[config.mk]
export PLATFORM = asap7
export DESIGN_NAME = uart_rx_core
export DESIGN_NICKNAME = d
export VERILOG_FILES = /design/src/rtl/uart_rx_core.sv
export SDC_FILE = /design/constraint.sdc
export NUM_CORES = 1
export LEC_CHECK = 0
export ABC_CLOCK_PERIOD_IN_PS = 830
export BUFFER_PORTS_ARGS = -buffer_cell BUFx2_ASAP7_75t_R
export CAP_MARGIN = 20
export CORE_MARGIN = 1.2
export CORE_UTILIZATION = 45
export CORNER = WC
export DETAILED_ROUTE_END_ITERATION = 7
export GPL_TIMING_DRIVEN = 0
export HOLD_SLACK_MARGIN = 15.0
export PLACE_DENSITY_LB_ADDON = 0.3
export SETUP_SLACK_MARGIN = 30.0
export SYNTH_ARGS = -nofsm -noshare
export SYNTH_HDL_FRONTEND = slang
export SYNTH_SLANG_ARGS = --single-unit
[constraint.sdc]
# times in ps, capacitances in fF
create_clock -name clk -period 830 [get_ports clk]
set_input_delay 0 -clock clk [delete_from_list [all_inputs] [get_ports clk]]
set_output_delay 0 -clock clk [all_outputs]
set_load 2 [all_outputs]
[src/rtl/uart_rx_core.sv]
// rtl/uart_rx_core.sv - oversampling UART receiver with 3-sample majority vote
// Frame: start(0), DATA_WIDTH bits LSB first, optional parity, stop(1).
module uart_rx_core #(
    parameter int DATA_WIDTH = 8,
    parameter int PRESCALE   = 8
) (
    input  logic                  clk,
    input  logic                  rst,
    input  logic                  rx_in,
    input  logic                  parity_en,
    input  logic                  parity_type,
    output logic [DATA_WIDTH-1:0] p_data,
    output logic                  data_valid,
    output logic                  parity_error,
    output logic                  stop_error,
    output logic                  rx_busy
);

    localparam int CW = $clog2(PRESCALE);
    localparam int BW = $clog2(DATA_WIDTH + 1);
    localparam int M  = PRESCALE / 2;

    localparam logic [CW-1:0] EC_LAST = CW'(PRESCALE - 1);
    localparam logic [CW-1:0] EC_S0   = CW'(M - 1);
    localparam logic [CW-1:0] EC_S1   = CW'(M);
    localparam logic [CW-1:0] EC_S2   = CW'(M + 1);
    localparam logic [BW-1:0] BC_LAST = BW'(DATA_WIDTH - 1);

    typedef enum logic [2:0] {
        S_IDLE,
        S_START,
        S_DATA,
        S_PARITY,
        S_STOP
    } state_t;

    state_t                  state_q, state_d;
    logic [CW-1:0]           edge_cnt_q, edge_cnt_d;
    logic [BW-1:0]           bit_cnt_q, bit_cnt_d;
    logic [DATA_WIDTH-1:0]   shift_q, shift_d;
    logic [2:0]              smp_q, smp_d;
    logic                    par_en_q, par_en_d;
    logic                    par_type_q, par_type_d;
    logic                    par_err_q, par_err_d;
    logic [DATA_WIDTH-1:0]   p_data_q, p_data_d;
    logic                    data_valid_q, data_valid_d;
    logic                    parity_error_q, parity_error_d;
    logic                    stop_error_q, stop_error_d;

    logic bit_end;
    logic smp2;
    logic bit_val;
    logic stp_err;

    // The third sample is taken from the live line when bit end coincides with it (PRESCALE=4).
    assign bit_end = (edge_cnt_q == EC_LAST);
    assign smp2    = (edge_cnt_q == EC_S2) ? rx_in : smp_q[2];
    assign bit_val = (smp_q[0] & smp_q[1]) | (smp_q[0] & smp2) | (smp_q[1] & smp2);
    assign stp_err = ~bit_val;

    always_comb begin
        state_d        = state_q;
        edge_cnt_d     = edge_cnt_q;
        bit_cnt_d      = bit_cnt_q;
        shift_d        = shift_q;
        smp_d          = smp_q;
        par_en_d       = par_en_q;
        par_type_d     = par_type_q;
        par_err_d      = par_err_q;
        p_data_d       = p_data_q;
        data_valid_d   = 1'b0;
        parity_error_d = 1'b0;
        stop_error_d   = 1'b0;

        if (state_q == S_IDLE) begin
            edge_cnt_d = '0;
        end else begin
            edge_cnt_d = bit_end ? '0 : edge_cnt_q + 1'b1;
            if (edge_cnt_q == EC_S0) smp_d[0] = rx_in;
            if (edge_cnt_q == EC_S1) smp_d[1] = rx_in;
            if (edge_cnt_q == EC_S2) smp_d[2] = rx_in;
        end

        case (state_q)
            S_IDLE: begin
                if (!rx_in) begin
                    state_d    = S_START;
                    par_en_d   = parity_en;
                    par_type_d = parity_type;
                    par_err_d  = 1'b0;
                end
            end
            S_START: begin
                if (bit_end) begin
                    if (bit_val) begin
                        state_d = S_IDLE;
                    end else begin
                        state_d   = S_DATA;
                        bit_cnt_d = '0;
                    end
                end
            end
            S_DATA: begin
                if (bit_end) begin
                    shift_d   = {bit_val, shift_q[DATA_WIDTH-1:1]};
                    bit_cnt_d = bit_cnt_q + 1'b1;
                    if (bit_cnt_q == BC_LAST) begin
                        state_d = par_en_q ? S_PARITY : S_STOP;
                    end
                end
            end
            S_PARITY: begin
                if (bit_end) begin
                    par_err_d = (bit_val != ((^shift_q) ^ par_type_q));
                    state_d   = S_STOP;
                end
            end
            S_STOP: begin
                if (bit_end) begin
                    if (!par_err_q && !stp_err) begin
                        data_valid_d = 1'b1;
                        p_data_d     = shift_q;
                    end else begin
                        parity_error_d = par_err_q;
                        stop_error_d   = stp_err;
                    end
                    state_d = S_IDLE;
                end
            end
            default: state_d = S_IDLE;
        endcase
    end

    always_ff @(posedge clk) begin
        if (rst) begin
            state_q        <= S_IDLE;
            edge_cnt_q     <= '0;
            bit_cnt_q      <= '0;
            shift_q        <= '0;
            smp_q          <= '0;
            par_en_q       <= 1'b0;
            par_type_q     <= 1'b0;
            par_err_q      <= 1'b0;
            p_data_q       <= '0;
            data_valid_q   <= 1'b0;
            parity_error_q <= 1'b0;
            stop_error_q   <= 1'b0;
        end else begin
            state_q        <= state_d;
            edge_cnt_q     <= edge_cnt_d;
            bit_cnt_q      <= bit_cnt_d;
            shift_q        <= shift_d;
            smp_q          <= smp_d;
            par_en_q       <= par_en_d;
            par_type_q     <= par_type_d;
            par_err_q      <= par_err_d;
            p_data_q       <= p_data_d;
            data_valid_q   <= data_valid_d;
            parity_error_q <= parity_error_d;
            stop_error_q   <= stop_error_d;
        end
    end

    assign p_data       = p_data_q;
    assign data_valid   = data_valid_q;
    assign parity_error = parity_error_q;
    assign stop_error   = stop_error_q;
    assign rx_busy      = (state_q != S_IDLE);

endmodule

==> results of run 1 <==
power by group through the flow:
| stage | sequential, µW | clock [µW] | combinational (µW) |
|---|---|---|---|
| after global routing | 47.3 | 19.3 | 34.5 |
| after global placement | 48.8 | 0 | 31.9 |
| after CTS | 47.1 | 18.0 | 32.6 |
| after detailed placement | 48.8 | 0 | 32.1 |
| after floorplan | 48.4 | 0 | 28.6 |
| final | 47.0 | 17.3 | 32.5 |
kinds of logic after synthesis:
group | synth area share [%]
buf+inv | 18.0
compound gates | 15.8
xor+xnor | 5.81
simple gates | 23.4
flops | 37.0
layout make-up:
class	count	area (µm²)	share of cell area (%)
repair buffers	25	1.82	5.79
well taps	56	1.63	5.19
multi-input cells	115	12.4	39.5
flip-flops and latches	35	10.2	32.4
clock buffers	6	0.437	1.39
inverters	35	1.53	4.86
plain buffers	32	3.43	10.9
routing by layer:
metal	global-route usage, %	wire (µm)
M2	10.4	166
M6	0	0
M3	9.61	177
M5	1.61	9
M7	0	0
M4	2.51	28
synthesized netlist by cell type (2+ instances only):
| cell | n | area, µm² |
|---|---|---|
| OR2x2 | 2 | 0.175 |
| BUFx2 | 17 | 1.24 |
| OAI21x1 | 3 | 0.350 |
| INVx1 | 35 | 1.53 |
| DFFHQNx1 | 35 | 10.2 |
| OR4x1 | 4 | 0.408 |
| BUFx6f | 12 | 1.75 |
| AO21x1 | 2 | 0.175 |
| NOR2x1 | 8 | 0.700 |
| OR3x1 | 13 | 1.14 |
| OA31x2 | 3 | 0.656 |
| AND4x1 | 2 | 0.204 |
| XOR2x2 | 2 | 0.321 |
| AND2x2 | 5 | 0.437 |
| XNOR2x2 | 8 | 1.28 |
| NAND2x1 | 27 | 2.36 |
| OR4x2 | 2 | 0.233 |
| AND3x1 | 5 | 0.437 |
| BUFx3 | 2 | 0.175 |
| OA211x2 | 22 | 2.57 |
flip-flops by register name, summed over array words and instances (netlist names), 3 cells and up:
signal,count
bit_cnt_q,4
state_q,3
smp_q,3
shift_q,8
edge_cnt_q,3
p_data,8
cell usage in the layout (no fill, tap or decap), types with 3 or more instances in the layout:
| cell type | count |
|---|---|
| BUFx2 | 48 |
| INVx1 | 35 |
| DFFHQNx1 | 35 |
| NAND2x1 | 27 |
| OA211x2 | 22 |
| OR3x1 | 13 |
| BUFx6f | 12 |
| NOR2x1 | 8 |
| XNOR2x2 | 8 |
| AND3x1 | 5 |
| AND2x2 | 5 |
| OR4x1 | 4 |
| OA31x2 | 3 |
| OAI21x1 | 3 |
path summary, 6_finish.rpt:
| kind | slack (ps) | end | cells after the start | from |
|---|---|---|---|---|
| worst min-delay path | 28 | smp_q[0] | 4 | rx_in |
| worst min register to register | 76 | bit_cnt_q[3] | 1 | bit_cnt_q[3] |
| worst max-delay path | 348 | p_data[6] | 9 | edge_cnt_q[0] |
| worst max register to register | 348 | p_data[6] | 9 | edge_cnt_q[0] |
metrics by stage:
stage               std cells  total power (µW)  hold slack (ps)  util, %
global route              304               101             20.9     53.6
floorplan                 217              77.0             15.7        -
CTS                       302              97.6             19.0     53.3
global placement          289              80.8             55.7     51.7
detailed placement        289              80.9             55.9     51.7
finish                    304              96.9             27.6     53.6
tightest hold or removal path: stages:
cell and delay [ps]:
BUFx2 23, BUFx2 31, OA211x2 48, BUFx2 29
timing repair:
action / CTS / global route
hold endpoints to repair: 10 / 2
setup buffers: 0 / 0
hold buffers: 7 / 2
==> qor.csv, run 1 <==
metric,value,unit
status,completed,
grt_use_total,4.95,%
arrival,539,ps
io_pins,17,
nFillCells,299,
worst_slew_pin_slew,80.1,ps
cp_top_family,simple AND/OR/NAND/NOR gates,
crit_path_cell_trace,OR3x1 > BUFx6f > OR3x1 > OR3x1 > BUFx6f > BUFx12f > NAND2x1 > OA211x2 > BUFx6f,
crit_buf_inv,4,
synth_seq_cells,35,
initial_utilization,46.9,%
layout.nets,254,
remaining_drc_errors,0,
p_clk_share,17.9,%
dr.pass1.iters,2,
postRouteAntennaNets,0,
max_freq,2080,MHz
critPathLaunchType,register,
clk_latency,76,ps
syn_area,27.6,µm²
tns,0,ps
min_path_type,in2reg,
period_share,58.0,%
cts.sinks,35,
path_class,reg2reg,
layout_setup_ws,348,ps
synth_nets,222,
ys_seq_area_share,37.0,%
cts_tree,done,
numCtsBuffers,5,
p_leak,0.473,µW
die-area,105,µm²
layout_min_cycle_time,482,ps
p_int,66.1,µW
rows,28,
post_drt_wl_per_cell,1.26,µm
synthFlopType,DFFHQNx1,
slew_headroom,75.0,%
final.setup_skew,7.83,ps
switchingPower,30.3,µW
cp.required,887,ps
crit_fanout,10,
placed_area,30.4,µm²
slowest_delay,113,ps
finalHoldViolCount,0,
vias,1691,
cts_buffer_depth,2,
pre_cts_ws,358,ps
wl,382,µm
grt_pass1_wl,653,µm
die_h,10.2,µm
cts-root-buf,BUFx2,
hpwl,289,µm
rsz0062_at_grt,no,
yosys_warnings,1,
cts_resized,0,
report.final.slew_viol_count,0,
vdd_ir_drop_max,0.000756,V
maxCapViolCount,0,
core_area,58.8,µm²
synth.avg_cell_area,0.127,µm²
drt_iter0_markers,21,
sw_frac_of_total,31.3,%
final-setup-viol-count,0,
grt_max_degree,11,
cellPowerDensity,3080,nW/µm²
htree_levels,2,
async_flop_share,0,%
end_kind,register,
areaGrowthSynthToFinish,14.1,%
grt-ovfl-total,0,
path_clk_slew,46,ps
antennaDiodeCount,0,
power_frac_comb,33.6,%
fp.dieW,10.2,µm
viasPerCell,5.56,
place.gp.congestion,0.502,
stdcell_area,31.5,µm²
cp_slowest_cell,DFFHQNx1,
port_buffers,16,
drive_above_1_share,45.2,%
grt_pass1_vias,1565,
seq_power_share,48.5,%
ys_types,28,
synthCells,217,
No activity file was read; power rests on OpenSTA's default activity.
==> inputs of run 2 (changes only) <==
ABC_AREA = 1   (was unset)
ABC_CLOCK_PERIOD_IN_PS = 460   (was 830)
clock period = 460 ps   (was 830 ps; I/O delays follow)
==> qor.csv, run 2 <==
metric,value,unit
finalPower,193,µW
final-setup-viol-count,0,
htree_levels,2,
slew_headroom,69.8,%
crit_buf_inv,1,
hpwl,306,µm
p_leak,0.414,µW
period_share,90.5,%
holdPathEnd,smp_q[2],
rows,28,
end_kind,register,
r2r-start,edge_cnt_q[1],
crit_path_cell_trace,BUFx3 > AND3x4 > NOR2x2 > AOI21x1 > AOI21x1 > NAND3x2 > OAI21x1 > AOI21x1,
tns,0,ps
areaGrowthSynthToFinish,15.9,%
dpl.cell_count,285,
core_area,58.0,µm²
min_path_type,in2reg,
ys_seq_area_share,37.7,%
async_flop_share,0,%
yosys_warnings,1,
postRouteAntennaNets,0,
stdcell_area,31.4,µm²
cellPowerDensity,6140,nW/µm²
ys_types,30,
finalHoldViolCount,0,
cts-root-buf,BUFx2,
grt-ovfl-total,0,
cp_top_family,simple AND/OR/NAND/NOR gates,
arrival,471,ps
place.gp.congestion,0.508,
grt_use_total,5.35,%
nFillCells,309,
vias,1779,
cts.sinks,35,
yosysTopAreaCellShare,37.7,%
maxCapViolCount,0,
wl,414,µm
synthTopCellsByArea,"DFFHQNx1 38%, AOI21x1 8.6%, OA21x2 7.9%",
final_cell_mix,"38 x BUFx2, 35 x DFFHQNx1, 34 x INVx1",
pre_cts_ws,58.4,ps
port_buffers,15,
max_freq,2400,MHz
layout_commonest_cell,BUFx2,
yosysTopAreaCell,DFFHQNx1,
grt_pass1_vias,1630,
report.final.slew_viol_count,0,
holdPathStages,5,
worstRegToRegCells,8,
synth.avg_cell_area,0.127,µm²
die_h,10.2,µm
critPathLaunchType,register,
fp.dieW,10.2,µm
drt_iter0_markers,30,
worstReg2RegEnd,p_data[6],
worst_slew_pin_slew,96.5,ps
min_from,rx_in,
numCtsBuffers,5,
yosysMostFrequentCell,DFFHQNx1,
finalNonFillerCells,305,
path_class,reg2reg,
rsz0062_at_grt,yes,
die-area,103,µm²
io_pins,17,
post_drt_wl_per_cell,1.36,µm
synth_seq_cells,35,
grt_pass1_wl,705,µm
synthFlopType,DFFHQNx1,
layout_min_cycle_time,417,ps
synth_common_cells,"35 x DFFHQNx1, 34 x INVx1, 21 x OA21x2",
syn_area,27.1,µm²
crit_fanout,9,
drive_above_1_share,37.8,%
cts_buffer_depth,2,
cp.required,515,ps
placed_area,29.8,µm²
dr.pass1.iters,3,
antennaDiodeCount,0,
slowest_delay,102,ps
synthCells,214,
grt_max_degree,11,
timing.reg2reg.setup_slack,43,ps
path_clk_slew,49,ps
crit_path_frequent_cell,AOI21x1,
vdd_ir_drop_max,0.00161,V
status,completed,
cts_tree,done,
cp_slowest_cell,DFFHQNx1,
viasPerCell,5.83,
initial_utilization,46.7,%
synth_nets,219,
final.setup_skew,6.61,ps
remaining_drc_errors,0,
clk_latency,77,ps
layout.nets,253,
layout_setup_ws,43.5,ps
==> run 2: cell count changes after synthesis, moves of 7 or more <==
cell,delta
AO21x1,+7
AOI21x1,+19
BUFx2,-11
BUFx6f,-12
NAND2x1,-11
OA211x2,-18
OA21x2,+20
OAI21x1,+11
OR3x1,-8
==> run 2: worst max path at each step <==
| stage | from | to | slack (ps) | cells after the start |
|---|---|---|---|---|
| global route | edge_cnt_q[1] | p_data[4] | 27 | 8 |
| finish | edge_cnt_q[1] | p_data[6] | 43 | 8 |
| detailed placement | edge_cnt_q[2] | p_data[1] | 58 | 8 |
| floorplan | edge_cnt_q[2] | p_data[0] | 88 | 8 |
| CTS | edge_cnt_q[0] | bit_cnt_q[1] | 41 | 8 |
| global placement | edge_cnt_q[2] | p_data[3] | 61 | 8 |
==> run 2: cells by family after synthesis <==
| logic type | share of synthesized area, % |
|---|---|
| buffers and inverters | 9.64 |
| AO/OA/AOI/OAI | 28.9 |
| AND/OR/NAND/NOR | 19.0 |
| XOR/XNOR | 4.74 |
| flip-flops | 37.7 |
==> run 2: area by class of cell <==
class / count / area [µm²] / share of cell area (%)
buffer: 8 / 0.671 / 2.14
clock buffer: 8 / 0.671 / 2.14
inverter: 41 / 1.95 / 6.23
timing repair buffer: 27 / 1.98 / 6.32
multi-input combinational: 130 / 14.3 / 45.4
tap: 56 / 1.63 / 5.20
sequential: 35 / 10.2 / 32.5
==> run 2: per-stage QoR <==
step | util [%] | hold slack [ps]
CTS | 53.7 | 16.7
global placement | 51.4 | 48.5
detailed placement | 51.4 | 48.4
global route | 54.1 | 24.5
finish | 54.1 | 26.0
floorplan | - | 18.5
==> run 2: metal layers <==
layer	routed length (µm)	up-vias	GRT usage (%)
M2	174	935	12.2
M4	32	14	1.96
M7	0	-	0
M3	192	76	9.91
M1	-	754	-
M5	15	0	2.12
M6	0	0	0
==> run 2: report_power, final <==
part	switching [µW]	internal, µW	total (µW)
clock	23.1	16.5	39.5
combinational	34.5	29.8	64.5
sequential	7.20	81.3	88.6
total	64.7	128	193
==> run 2: timing repair <==
item | 4_1_cts | 5_1_grt
hold buffers | 9 | 2
resized for setup | 0 | 1
endpoints found under the setup margin | 0 | 1
setup buffers | 0 | 1
endpoints found under the hold margin | 13 | 2
==> run 2: worst reg2reg max path, delay by kind of cell (launching register included) <==
| family | cells | stage delay [ps] |
|---|---|---|
| AND/OR/NAND/NOR | 3 | 130 |
| AO/OA/AOI/OAI | 4 | 126 |
| flip-flops | 1 | 102 |
| buffers and inverters | 1 | 37 |
==> inputs of run 3 (changes only) <==
ABC_CLOCK_PERIOD_IN_PS = 420   (was 460)
clock period = 420 ps   (was 460 ps; I/O delays follow)
==> qor.csv, run 3 (synthesis results as in run 2) <==
metric,value,unit
status,completed,
max_freq,2540,MHz
grt_max_degree,11,
path_class,reg2reg,
tns,0,ps
cp.required,475,ps
critPathCapture,p_data[6],
drt_iter0_markers,26,
cp_slowest_cell,DFFHQNx1,
fp.dieW,10.2,µm
layout_commonest_cell,BUFx2,
r2r-start,edge_cnt_q[0],
worst_slew_pin_slew,126,ps
cts.sinks,35,
period_share,93.8,%
final-setup-viol-count,0,
layout.nets,264,
grt_pass1_wl,738,µm
holdPathStages,5,
io_pins,17,
min_path_type,in2reg,
die_h,10.2,µm
finalNonFillerCells,316,
p_leak,0.436,µW
grt-ovfl-total,0,
htree_levels,2,
cts-root-buf,BUFx2,
worstReg2RegEnd,p_data[6],
crit_path_cell_trace,INVx2 > AND3x4 > NOR2x2 > AOI21x1 > AOI21x1 > NAND3x2 > OAI21x1 > AOI21x1,
drive_above_1_share,40.8,%
crit_path_frequent_cell,AOI21x1,
wl,441,µm
final_cell_mix,"44 x BUFx2, 35 x DFFHQNx1, 34 x INVx1",
antennaDiodeCount,0,
postRouteAntennaNets,0,
numCtsBuffers,5,
grt_use_total,5.63,%
areaGrowthSynthToFinish,20.5,%
final.setup_skew,8.05,ps
cts_tree,done,
cp.depth,8,
grt_pass1_vias,1640,
layout_min_cycle_time,394,ps
vdd_ir_drop_max,0.00149,V
rows,28,
worstRegToRegCells,8,
report.final.slew_viol_count,0,
vias,1829,
clk_latency,78,ps
path_clk_slew,52,ps
finalHoldViolCount,0,
dpl.cell_count,285,
slowest_delay,107,ps
rsz0062_at_grt,yes,
timing.reg2reg.setup_slack,26,ps
post_drt_wl_per_cell,1.40,µm
crit_buf_inv,1,
core_area,58.0,µm²
port_buffers,15,
end_kind,register,
critPathLaunchType,register,
hpwl,306,µm
dr.pass1.iters,3,
remaining_drc_errors,0,
slew_headroom,60.5,%
crit_fanout,5,
cts_buffer_depth,2,
die-area,103,µm²
cp_top_family,compound AO/OA/AOI/OAI gates,
post-route-util,56.3,%
place.gp.congestion,0.508,
critPathLaunch,edge_cnt_q[0],
maxCapViolCount,0,
initial_utilization,46.7,%
viasPerCell,5.79,
arrival,449,ps
cellPowerDensity,6690,nW/µm²
==> run 3: changes by cell type in the layout (fill, tap and decap cells not counted), sizes merged <==
| cell | change |
|---|---|
| BUF | +10 |
| NAND3 | +1 |
==> run 3: worst min-delay path by stage <==
stage	startpoint	slack, ps	endpoint
floorplan	rx_in	18	smp_q[2]
global placement	rst	49	par_err_q
detailed placement	rst	48	bit_cnt_q[1]
CTS	parity_type	17	par_type_q
global route	rx_in	17	smp_q[2]
finish	rx_in	19	smp_q[2]
==> run 3: per-layer routing <==
layer  routed length (µm)  vias up  GRT usage (%)
M7                      0        -              0
M2                    180      964           12.9
M3                    209       73           10.5
M4                     34       15           1.96
M1                      -      777              -
M6                      0        0              0
M5                     16        0           2.12
==> run 3: layout make-up <==
type	instances	area [µm²]
flip-flops and latches	35	10.2
inverters	41	1.95
plain buffers	8	0.671
well taps	56	1.63
repair buffers	37	2.77
fillers	310	25.4
multi-input cells	131	14.7
clock buffers	8	0.671
==> run 3: where the power goes <==
group | leakage (µW) | switching, µW | internal [µW]
combinational | 0.337 | 40.9 | 37.6
clock | 0.00943 | 25.3 | 18.0
sequential | 0.0896 | 6.76 | 89.0
==> run 3: per-stage QoR <==
step	setup WS, ps	hold slack [ps]	total power, µW	cell area [µm²]
floorplan	47.8	18.5	161	27.1
global placement	21.2	48.5	169	29.8
detailed placement	18.4	48.4	169	29.8
CTS	27.1	16.7	214	31.8
global route	14.0	17.3	226	32.6
finish	26.2	19.2	218	32.6
==> run 3: timing repair <==
item,CTS,global route
setup buffers,9,5
gates resized for setup,2,4
pin swaps,5,12
hold buffers,6,2
endpoints found under the hold margin,12,2
endpoints found under the setup margin,11,13
gates cloned,1,0
==> run 3: worst min-delay path, delay by kind of cell <==
kind                   cells  cell delay (ps)
buffers and inverters      3               89
AO/OA/AOI/OAI              2               38
